--- config.mk ---
export PLATFORM = ihp-sg13g2
export DESIGN_NAME = player_move_arbiter
export DESIGN_NICKNAME = d
export VERILOG_FILES = /design/src/rtl/player_move_arbiter.sv
export SDC_FILE = /design/constraint.sdc
export NUM_CORES = 1
export LEC_CHECK = 0
export BUFFER_PORTS_ARGS = -buffer_cell sg13g2_buf_2
export CAP_MARGIN = 20
export CORE_ASPECT_RATIO = 0.6
export CORE_UTILIZATION = 30
export DETAILED_ROUTE_END_ITERATION = 8
export PLACE_DENSITY = 0.54
export SETUP_SLACK_MARGIN = 0.2
export SYNTH_ARGS = -nofsm -noshare
export SYNTH_HDL_FRONTEND = slang
export SYNTH_SLANG_ARGS = --single-unit
export TNS_END_PERCENT = 20
--- constraint.sdc ---
create_clock -name clk -period 1.2 [get_ports clk]
set_input_delay 0.18 -clock clk [delete_from_list [all_inputs] [get_ports clk]]
set_output_delay 0.18 -clock clk [all_outputs]
set_load 0.05 [all_outputs]
--- src/rtl/player_move_arbiter.sv ---
// -----------------------------------------------------------------------------
// player_move_arbiter
//
// Chooses who drives the player ship: the keyboard (manual mode) or a simple
// autopilot (demo / attract mode). The autopilot takes over after a run of
// frames with no key held. It sweeps the ship right and left between two X
// limits and fires at a fixed frame interval. Any key press hands control
// straight back to the player. All frame-timed decisions are taken on
// startOfFrame.
//
// Parameters
//   IDLE_FRAMES       consecutive idle frames before demo starts
//   DEMO_RIGHT_LIMIT  shipX at/above which the demo turns left
//   DEMO_LEFT_LIMIT   shipX at/below which the demo turns right
//   DEMO_FIRE_PERIOD  frames between autopilot fire requests
//
// Ports
//   clk           in   system clock
//   resetN        in   asynchronous, active-low reset
//   startOfFrame  in   one-clk pulse per frame
//   keyRight      in   right key held (level)
//   keyLeft       in   left key held (level)
//   keyFire       in   fire key held (level)
//   shipX         in   signed [10:0] current ship top-left X, in pixels
//   RightMove     out  registered move-right command
//   LeftMove      out  registered move-left command
//   fireReq       out  registered one-clk fire pulse
//   demoActive    out  registered, high while the autopilot is in control
// -----------------------------------------------------------------------------
module player_move_arbiter #(
  parameter int IDLE_FRAMES      = 300,
  parameter int DEMO_RIGHT_LIMIT = 570,
  parameter int DEMO_LEFT_LIMIT  = 5,
  parameter int DEMO_FIRE_PERIOD = 45
) (
  input  logic               clk,
  input  logic               resetN,
  input  logic               startOfFrame,
  input  logic               keyRight,
  input  logic               keyLeft,
  input  logic               keyFire,
  input  logic signed [10:0] shipX,
  output logic               RightMove,
  output logic               LeftMove,
  output logic               fireReq,
  output logic               demoActive
);

  // Counter widths. The idle counter must be able to hold IDLE_FRAMES
  // itself. The fire counter only has to reach DEMO_FIRE_PERIOD-1.
  localparam int IDLE_W = (IDLE_FRAMES > 0) ? $clog2(IDLE_FRAMES + 1) : 1;
  localparam int FIRE_W = (DEMO_FIRE_PERIOD > 1) ? $clog2(DEMO_FIRE_PERIOD) : 1;

  localparam logic [IDLE_W-1:0]  IDLE_MAX  = IDLE_W'(IDLE_FRAMES);
  localparam logic [FIRE_W-1:0]  FIRE_LAST = FIRE_W'(DEMO_FIRE_PERIOD - 1);
  localparam logic signed [10:0] RIGHT_LIM = 11'(DEMO_RIGHT_LIMIT);
  localparam logic signed [10:0] LEFT_LIM  = 11'(DEMO_LEFT_LIMIT);

  typedef enum logic [1:0] {
    ST_MANUAL     = 2'd0,
    ST_DEMO_RIGHT = 2'd1,
    ST_DEMO_LEFT  = 2'd2
  } state_t;

  // ---------------------------------------------------------------------------
  // State and registered outputs
  // ---------------------------------------------------------------------------
  state_t              r_state;
  logic [IDLE_W-1:0]   r_idle_cnt;
  logic [FIRE_W-1:0]   r_fire_cnt;
  logic                r_key_fire_d;
  logic                r_right_move;
  logic                r_left_move;
  logic                r_fire_req;
  logic                r_demo_active;

  // Next-state values produced by the combinational block
  state_t              w_next_state;
  logic [IDLE_W-1:0]   w_idle_cnt_nxt;
  logic [FIRE_W-1:0]   w_fire_cnt_nxt;
  logic                w_any_key;
  logic                w_fire_edge;
  logic                w_fire_nxt;
  logic                w_right_nxt;
  logic                w_left_nxt;
  logic                w_demo_nxt;

  assign w_any_key   = keyRight | keyLeft | keyFire;
  assign w_fire_edge = keyFire & ~r_key_fire_d;

  // ---------------------------------------------------------------------------
  // Next-state, counters and output decode
  // ---------------------------------------------------------------------------
  always_comb begin
    // NOTE: every signal written here gets a default first, so no path can
    // leave one unassigned and infer a latch.
    w_next_state   = r_state;
    w_idle_cnt_nxt = r_idle_cnt;
    w_fire_cnt_nxt = r_fire_cnt;
    w_fire_nxt     = 1'b0;

    unique case (r_state)
      ST_MANUAL: begin
        if (w_any_key) begin
          w_idle_cnt_nxt = '0;
          w_fire_nxt     = w_fire_edge;
        end else if (startOfFrame) begin
          // The count saturates at IDLE_MAX. The frame that finds it already
          // saturated is the one that hands over to the autopilot.
          if (r_idle_cnt == IDLE_MAX) begin
            w_next_state   = ST_DEMO_RIGHT;
            w_fire_cnt_nxt = '0;
          end else begin
            w_idle_cnt_nxt = r_idle_cnt + 1'b1;
          end
        end
      end

      ST_DEMO_RIGHT, ST_DEMO_LEFT: begin
        if (w_any_key) begin
          // A key press takes priority over any frame decision in this cycle.
          // The key is consumed, so even a fresh keyFire edge does not fire.
          w_next_state   = ST_MANUAL;
          w_idle_cnt_nxt = '0;
        end else if (startOfFrame) begin
          if (r_fire_cnt == FIRE_LAST) begin
            w_fire_nxt     = 1'b1;
            w_fire_cnt_nxt = '0;
          end else begin
            w_fire_cnt_nxt = r_fire_cnt + 1'b1;
          end

          if (r_state == ST_DEMO_RIGHT && shipX >= RIGHT_LIM)
            w_next_state = ST_DEMO_LEFT;
          else if (r_state == ST_DEMO_LEFT && shipX <= LEFT_LIM)
            w_next_state = ST_DEMO_RIGHT;
        end
      end

      default: w_next_state = ST_MANUAL;
    endcase
  end

  // Movement outputs follow the state being entered. That way a demo
  // direction change shows on the outputs one clk after its startOfFrame,
  // together with demoActive.
  always_comb begin
    w_right_nxt = 1'b0;
    w_left_nxt  = 1'b0;
    w_demo_nxt  = 1'b0;
    unique case (w_next_state)
      ST_MANUAL: begin
        w_right_nxt = keyRight & ~keyLeft;
        w_left_nxt  = keyLeft & ~keyRight;
      end
      ST_DEMO_RIGHT: begin
        w_right_nxt = 1'b1;
        w_demo_nxt  = 1'b1;
      end
      ST_DEMO_LEFT: begin
        w_left_nxt  = 1'b1;
        w_demo_nxt  = 1'b1;
      end
      default: ;
    endcase
  end

  // ---------------------------------------------------------------------------
  // Registers
  // ---------------------------------------------------------------------------
  always_ff @(posedge clk or negedge resetN) begin
    if (!resetN) begin
      r_state       <= ST_MANUAL;
      r_idle_cnt    <= '0;
      r_fire_cnt    <= '0;
      r_key_fire_d  <= 1'b0;
      r_right_move  <= 1'b0;
      r_left_move   <= 1'b0;
      r_fire_req    <= 1'b0;
      r_demo_active <= 1'b0;
    end else begin
      // NOTE: non-blocking assignments, so every register here samples the
      // values from before this edge, whatever order the lines are in.
      r_state       <= w_next_state;
      r_idle_cnt    <= w_idle_cnt_nxt;
      r_fire_cnt    <= w_fire_cnt_nxt;
      // Keep tracking keyFire in demo too. A key held across the exit
      // from demo then does not look like a new press.
      r_key_fire_d  <= keyFire;
      r_right_move  <= w_right_nxt;
      r_left_move   <= w_left_nxt;
      r_fire_req    <= w_fire_nxt;
      r_demo_active <= w_demo_nxt;
    end
  end

  assign RightMove  = r_right_move;
  assign LeftMove   = r_left_move;
  assign fireReq    = r_fire_req;
  assign demoActive = r_demo_active;

  // A manual edge needs keyFire low the clk before, and a demo pulse needs a
  // startOfFrame. So two back-to-back pulses would mean a logic error.
  a_fire_single : assert property (@(posedge clk) disable iff (!resetN)
    r_fire_req |=> !r_fire_req);

endmodule

Word level (Yosys, flattened, before mapping)
Index checks and enable logic that the tools add are counted.
{"block": "op_classes", "n_lt_le_gt_ge": 2, "mux": 28, "add_sub_neg": 2, "n_bitwise": 8, "n_reduce_logical": 9, "n_eq_ne": 14}
{"cell": "2-to-1 mux 6 bit", "n": 6}
{"cell": "2-to-1 mux 9 bit", "n": 4}
{"cell": "one-hot mux 9 bit (2 select lines)", "n": 1}
{"cell": "2-to-1 mux 2 bit", "n": 7}
{"cell": "inequality test 2 bit, second input constant", "n": 6}
{"cell": "one-hot mux 6 bit (2 select lines)", "n": 1}
{"cell": ">= comparator 11 bit, second input constant", "n": 1}
{"cell": "<= comparator 11 x 4 -> 1 bit, second input constant", "n": 1}
{"cell": "adder 9 x 1 -> 9 bit, second input constant", "n": 1}
{"cell": "equality test 9 bit, second input constant", "n": 1}
{"cell": "adder 6 x 1 -> 6 bit, second input constant", "n": 1}
{"cell": "equality test 6 bit, second input constant", "n": 1}
{"cell": "inequality test 3 bit, second input constant", "n": 2}
{"cell": "one-hot mux 1 bit (2 select lines)", "n": 3}
{"cell": "AND reduction 6 bit", "n": 1}
{"cell": "2-to-1 mux 1 bit", "n": 5}
{"cell": "equality test 2 x 1 -> 1 bit, second input constant", "n": 2}
{"cell": "equality test 2 bit, second input constant", "n": 2}
{"cell": "logical NOT 2 bit", "n": 2}
{"cell": "one-hot mux 2 bit (2 select lines)", "n": 1}
{"cell": "AND reduction 4 bit", "n": 1}
{"cell": "OR reduction 2 bit", "n": 2}
{"cell": "bitwise AND 1 bit", "n": 3}
{"cell": "inverter 1 bit", "n": 3}
{"cell": "3 further kinds", "n": 5}
{"block": "totals", "input_bits": 17, "word_cells": 71, "out_inout_bits": 4, "register_bits": 22}

Logic depth before layout (Yosys ltp)
Gate-level depths: netlist (run 1).
{"block": "logic_depth", "ltp_word": 10, "depth_mapped": 6, "ltp_nobuf": 5}

Least setup slack after synthesis (run 1)
No wires, ideal clock.
{"block": "synth_timing", "path_kind": "reg-to-reg", "start": "register r_state[1]", "end": "register r_fire_cnt[1]", "path_stages_with_launch": 7, "setup_time_ns": 0.119, "required_ns": 1.081, "arrival_time_ns": 0.879, "path_buffers": 1, "period_less_slack_ns": 0.998, "slack_ns": 0.202, "cell_sequence": "dfrbpq_1 -> buf_16 -> nor4_2 -> and4_1 -> o21ai_1 -> a22oi_1 -> inv_1"}
{"block": "synth_via", "elab_chain_cells": 4}
{"item": "start, declared", "line_no": "68", "text": "state_t r_state;"}
{"item": "start signal, assigned", "line_no": "184", "text": "r_state <= w_next_state;"}
{"item": "equality test 2 x 1 -> 1 bit or equality test 2 bit (tied branches)", "line_no": "102", "text": "unique case (r_state)"}
{"item": "OR reduction 2 bit", "line_no": "102"}
{"item": "inequality test 2 bit (no line) or nonzero test 2 bit (tied branches)"}
{"item": "AND reduction 6 bit (no line)"}
{"item": "end signal, assigned", "line_no": "186", "text": "r_fire_cnt <= w_fire_cnt_nxt;"}
{"item": "end, declared", "line_no": "70", "text": "logic [FIRE_W-1:0] r_fire_cnt;"}
Several ways; a longest one is shown, not always the timed one.
A chain may end at the register's enable or synchronous reset.

Worst setup path in the final report (run 1)
{"block": "layout_timing", "start": "register r_state[1]", "end": "register r_fire_cnt[0]"}
Same word-level chain as after synthesis.

==> results.ini, run 1 <==
[timing]
finalSetupTns_ns = 0
rsz0062_at_grt = yes
fin_crit_ns = 1.01
whs_ns = 0.0986
final-max-slew-violation-count = 0
relSlewSlack = 0.884
finalClockSkew_ns = 0.00248
setup_viol = 0
finalCritPeriodShare = 0.843
hold_viol = 0
layout_setup_ws_ns = 0.188
worstMarginPinSlew_ns = 0.291
fmax_mhz = 988
drv_fanout = 0

[placed_design]
routabilityCongestion = 0.449
io_buffers = 19
pre_cts_slack_ns = 0.0449
dp.final_hpwl_um = 3670

[critical_path]
cp.required_ns = 1.28
reg2reg_from = r_state[1]$_DFF_PN0_
cpLargestDelayFamily = buffers and inverters
crit_arrival_ns = 1.09
critPathCaptureType = flop
crit_buf_inv = 2
slowest_delay_ns = 0.21
crit_path_start_kind = flop
reg2reg_depth = 6
r2r-end = r_fire_cnt[0]$_DFFE_PN0P_
crit_chain = buf_4 -> xor2_1 -> buf_2 -> nand2_1 -> nor2_1 -> mux2_1
slowest_stage = dfrbpq_2
setup.worst_path.class = reg -> reg
worstPathMaxFanout = 8
regToRegSetupSlack_ns = 0.19

[final_layout]
fin_nets = 205
area_growth_pct = 15.0
diodes = 0
drive_above_1_share = 0.223

[cts]
cts-htree-levels = 2
clock_sinks = 22
clk-insertion-delay-late_ns = 0.19
cts_tree = done
cts_root_buf = buf_4
cts.clk_slew.worst_paths_ns = 0.05
numCtsBuffers = 5
clockBufferDepth = 2

[route]
drc = 0
vias = 1165
drt_first_pass_iters = 4
wl_um = 4770
drt-initial-drc-count = 56
routed_via_density = 6.20
ant_nets = 0
drt-wirelength-per-cell_um = 25.4

[floorplan]
coreArea_sq_mm = 0.00728
nWellTaps = 0
num_io_pins = 21
die_area_sq_mm = 0.0154
die_w_um = 149
rows = 17
start_util = 0.320
fp.dieH_um = 103

[logic_synthesis]
synth_compound_area_frac = 0.103
synthXorXnorAreaFrac = 0.0561
synth.area.mux_share = 0.00779
netlist_top_cells_area = dfrbpq_1, xor2_1, nand2_1, nor2_1, a21oi_1
syn_inst = 147
synth_top_area_share = 0.463
yosysSeqAreaShare = 0.463
synth_cell_types = 33
synth-seq-cells = 22
yosys_warnings = 1
avgSynthCellArea_sq_um = 15.8
yosys.area_share.simple = 0.327
synth_top_area_cell = dfrbpq_1
synth_comb_area_leader = simple AND/OR/NAND/NOR gates
synthesis.nets = 164
syn_area_sq_mm = 0.00233
synth_flop_cell = dfrbpq_1

[global_route]
grt_max_degree = 9
track_usage = 0.0460
grt_overflow = 0
antenna_found_initial = 0
grt_pass1_vias = 1290
grt_pass1_wl_um = 7900

[min_path]
hold_class = in -> reg
whs_path_depth = 1
hold_end = r_key_fire_d$_DFF_PN0_
min-delay-start = keyFire

[power]
p_leak_uw = 0.297
power_density_mw_per_mm2 = 526
irDropWorstVdd_mv = 3.92

[status]
status = complete, no violations

[run]
maxCapViolCount = 0

==> repair_timing <==
item	in CTS	in global routing
hold buffers	0	0
gates cloned	0	0
resized for setup	9	1
pin swaps	4	5
setup buffers	4	3
endpoints found under the setup margin	18	17
==> state kept, by name (all words and copies together), names as in the netlist <==
name and flops:
r_idle_cnt 9, r_fire_cnt 6, r_state 2, LeftMove 1
RightMove 1, demoActive 1, fireReq 1, r_key_fire_d 1
==> power by group <==
part | switching (uW) | internal (uW)
Sequential | 4.88 | 994
Clock | 172 | 159
Combinational | 47.4 | 29.9
==> stage by stage <==
stage / power (uW) / area [sq um] / std cells / util
3_3_place_gp: 1090 / 2510 / 174 / 0.345
6_report: 1410 / 2680 / 188 / 0.368
2_1_floorplan: 1040 / 2330 / 147 / -
4_1_cts: 1420 / 2650 / 185 / 0.364
3_5_place_dp: 1090 / 2510 / 174 / 0.345
5_1_grt: 1450 / 2680 / 188 / 0.368
==> worst max-delay path by stage <==
stage,start,slack (ns),depth (start not counted),to
floorplan,r_state[1]$_DFF_PN0_,0.20,6,r_fire_cnt[1]$_DFFE_PN0P_
global placement,r_state[1]$_DFF_PN0_,0.09,5,r_fire_cnt[1]$_DFFE_PN0P_
detailed placement,keyRight,0.04,6,r_fire_cnt[5]$_DFFE_PN0P_
CTS,r_state[1]$_DFF_PN0_,0.17,6,r_idle_cnt[6]$_DFFE_PN0P_
global route,r_state[0]$_DFF_PN0_,0.10,5,r_idle_cnt[5]$_DFFE_PN0P_
finish,r_state[1]$_DFF_PN0_,0.19,6,r_fire_cnt[0]$_DFFE_PN0P_
==> metal layers <==
metal   track usage  routed length (um)  vias to the layer above
Metal1            -                   -                      619
Metal2        0.105                2410                      527
Metal3       0.0813                2280                       19
Metal4            0                  77                        0
Metal5            0                   0                        -
==> cell usage in the layout (no fill, tap or decap), types with 2 or more instances in the layout <==
| cell | n |
|---|---|
| buf_2 | 23 |
| nand2_1 | 15 |
| a22oi_1 | 2 |
| buf_4 | 6 |
| xor2_1 | 8 |
| and2_1 | 4 |
| buf_1 | 13 |
| or3_1 | 2 |
| dfrbpq_2 | 6 |
| nand4_1 | 9 |
| nor2_1 | 14 |
| nor3_1 | 8 |
| a21oi_1 | 10 |
| nand3_1 | 10 |
| o21ai_1 | 10 |
| inv_1 | 8 |
| and4_1 | 2 |
| nor2b_1 | 2 |
| dfrbpq_1 | 16 |
| nand2b_1 | 5 |
==> final cells by class <==
class                      instances  area, sq um
sequential                        22         1090
multi-input combinational        116         1150
timing repair buffer              37          318
fill                             475         4600
clock buffer                       5         72.6
inverter                           6         32.7
clock inverter                     2         10.9
==> logic make-up after synthesis <==
group / Yosys count
mux: 1
xor+xnor: 9
compound gates: 25
simple gates: 81
flops: 22
buf+inv: 9
==> synth_stat cells, types with 2 or more instances <==
cell type	count
dfrbpq_1	22
nand2_1	15
nor2_1	14
a21oi_1	11
nand3_1	10
o21ai_1	10
nand4_1	9
nor3_1	8
xor2_1	8
inv_1	6
nand2b_1	5
and2_1	4
a22oi_1	2
and4_1	2
nor2b_1	2
or3_1	2
(Power assumes the default switching activity.)
==> run 2, diff against run 1 <==
Clock period 1.2 ns to 0.95 ns, I/O delays scaled along.
==> run 2 against run 1 <==
Against the previous run: the flow now finishes with violations (negative setup slack); sequential cell count unchanged; largest cell class unchanged; first-iteration DRC count grew 52%; combinational power rose by 42%; critical path depth is 2 higher; setup slack got worse by 0.26 ns; cell count is 18% higher; highest routed layer unchanged; global-route usage up 0.16 points; count of clock-buffer cells in the layout increased by 1.
==> results.ini, run 2 (same netlist as run 1, synthesis figures left out) <==
[critical_path]
crit_arrival_ns = 1.10  ; about the same
endpoint = r_state[0]$_DFF_PN0_
startpoint = r_state[1]$_DFF_PN0_
r2r-end = r_state[0]$_DFF_PN0_
crit_path_start_kind = flop
setup.worst_path.class = reg -> reg
worstPathMaxFanout = 6  ; -2
regToRegSetupSlack_ns = -0.08  ; -0.26 ns
reg2reg_from = r_state[1]$_DFF_PN0_
cp.required_ns = 1.02  ; -0.26 ns
critPathCaptureType = flop
reg2reg_depth = 8  ; +2

[status]
failed_checks = negative setup slack
status = complete, but fails checks

[final_layout]
area_growth_pct = 27.0
fin_nets = 237  ; +16%
largest_registers = r_idle_cnt (9), r_fire_cnt (6), r_state (2)
fin_cells = 221  ; +18%
drive_above_1_share = 0.231  ; +0.00736
multi_input_area_sq_mm = 0.00117  ; +1.4%
final_common_cell = buf_1
stdcell_area_sq_mm = 0.00296  ; +10%
largest_reg_flops = 9  ; unchanged
regMostFlops = r_idle_cnt
fillers = 463  ; -2.5%
final_cell_mix = buf_1, buf_2, dfrbpq_1, nor2_1, nand2_1
diodes = 0  ; unchanged
register_area_sq_mm = 0.00109  ; -0.33%

[route]
wl_um = 4900  ; +2.6%
drt-initial-drc-count = 85  ; +52%
drt_first_pass_iters = 4  ; unchanged
vias = 1300  ; +12%
drc = 0  ; unchanged
drt-wirelength-per-cell_um = 22.2  ; -13%
ant_nets = 0  ; unchanged
routed_via_density = 5.88  ; -5.1%

[power]
seqPwrFrac = 0.703  ; -0.007
intPower_uw = 1510  ; +28%
clockPowerShare = 0.236  ; about the same
p_leak_uw = 0.282  ; -4.9%
power_uw = 1790  ; +27%
power_density_mw_per_mm2 = 606  ; +15%
sw_frac_of_total = 0.155  ; -0.00419
p_sw_uw = 279  ; +24%
p_comb_frac = 0.062  ; +0.007
irDropWorstVdd_mv = 8.46  ; +120%

[placed_design]
place_area_sq_mm = 0.00274  ; +9.1%
placed_cells = 204  ; +17%
routabilityCongestion = 0.449  ; about the same
dp.final_hpwl_um = 3950  ; +7.6%
io_buffers = 19  ; unchanged

[cts]
clock_sinks = 22  ; unchanged
numCtsBuffers = 5  ; unchanged
cts.clk_slew.worst_paths_ns = 0.04  ; about the same
clk-insertion-delay-late_ns = 0.20  ; about the same
holdBufCountCts = 0  ; unchanged
cts-htree-levels = 2  ; unchanged
cts_tree = done
clockBufferDepth = 2  ; unchanged
cts_root_buf = buf_4

[timing]
fin_crit_ns = 1.03  ; +0.0138 ns
drv_fanout = 0  ; unchanged
rsz0062_at_grt = yes
final-max-slew-violation-count = 0  ; unchanged
setup_viol = 17  ; +17
worstMarginPinSlew_ns = 0.259  ; -0.0325 ns
whs_ns = 0.0619  ; -0.0368 ns
relSlewSlack = 0.897  ; +0.0129
finalCritPeriodShare = 1.08  ; +0.236
hold_viol = 0  ; unchanged
layout_setup_ws_ns = -0.0758  ; -0.264 ns
fmax_mhz = 975  ; -1.3%
finalSetupTns_ns = -0.702  ; -0.702 ns
finalClockSkew_ns = 0.00503  ; +0.00255 ns

[global_route]
metal4_usage = 0  ; unchanged
track_usage = 0.0476  ; +0.00164
antenna_found_initial = 0  ; unchanged
grt_pass1_vias = 1362  ; +5.6%
grt_max_degree = 9  ; unchanged
metal3_usage = 0.0809  ; -0.000463
top_usage_layer = Metal2
grt_pass1_wl_um = 8290  ; +4.9%
grt_overflow = 0  ; unchanged
grt_use_metal2 = 0.113  ; +0.00809

[min_path]
min-delay-start = keyFire
whs_path_depth = 1  ; unchanged
hold_class = in -> reg

[floorplan]
nWellTaps = 0  ; unchanged
die_area_sq_mm = 0.0154  ; unchanged
start_util = 0.320  ; unchanged
fp.dieH_um = 103  ; unchanged
rows = 17  ; unchanged
num_io_pins = 21  ; unchanged
coreArea_sq_mm = 0.00728  ; unchanged
die_w_um = 149  ; unchanged

[run]
maxCapViolCount = 0  ; unchanged

==> run 2: worst min-delay path by stage <==
stage | end | slack (ns)
2_1_floorplan | r_key_fire_d$_DFF_PN0_ | 0.17
5_1_grt | r_key_fire_d$_DFF_PN0_ | 0.05
6_report | r_key_fire_d$_DFF_PN0_ | 0.06
4_1_cts | r_key_fire_d$_DFF_PN0_ | 0.06
3_5_place_dp | r_key_fire_d$_DFF_PN0_ | 0.26
3_3_place_gp | r_key_fire_d$_DFF_PN0_ | 0.26
==> run 2: what timing repair did <==
action,in CTS,in global routing
setup buffers,5,4
hold endpoints to repair,0,0
setup endpoints to repair,21,21
gates resized for setup,7,6
pin swaps,16,12
==> run 2: area by class of cell <==
| class | count | share of cell area |
|---|---|---|
| Sequential cell | 22 | 0.367 |
| Inverter | 6 | 0.0110 |
| Clock inverter | 2 | 0.00368 |
| Timing Repair Buffer | 69 | 0.195 |
| Clock buffer | 6 | 0.0270 |
| Multi-Input combinational cell | 116 | 0.396 |
==> run 2: metrics by stage <==
step | worst slack (ns) | util
floorplan | 0.0279 | -
global placement | -0.0785 | 0.377
detailed placement | -0.127 | 0.377
CTS | -0.0972 | 0.399
global route | -0.178 | 0.406
finish | -0.0758 | 0.406
==> run 2: critical path, cell delays in order (launching register included) <==
cell and delay (ns):
dfrbpq_2 0.22, buf_2 0.10, buf_1 0.08, nor2_1 0.03
and4_1 0.09, buf_1 0.07, o21ai_1 0.05, nand4_1 0.18
nand2_2 0.07
==> run 2: per-layer routing <==
layer   vias to the layer above  wire (um)
Metal5                        -          0
Metal3                       17       2260
Metal4                        0         58
Metal1                      685          -
Metal2                      598       2570
==> run 2: power groups by stage <==
stage / clock network [uW] / logic (uW) / registers, uW
floorplan: 0 / 28.6 / 1290
global placement: 0 / 106 / 1270
detailed placement: 0 / 109 / 1270
CTS: 438 / 110 / 1260
global route: 475 / 122 / 1260
finish: 423 / 110 / 1260
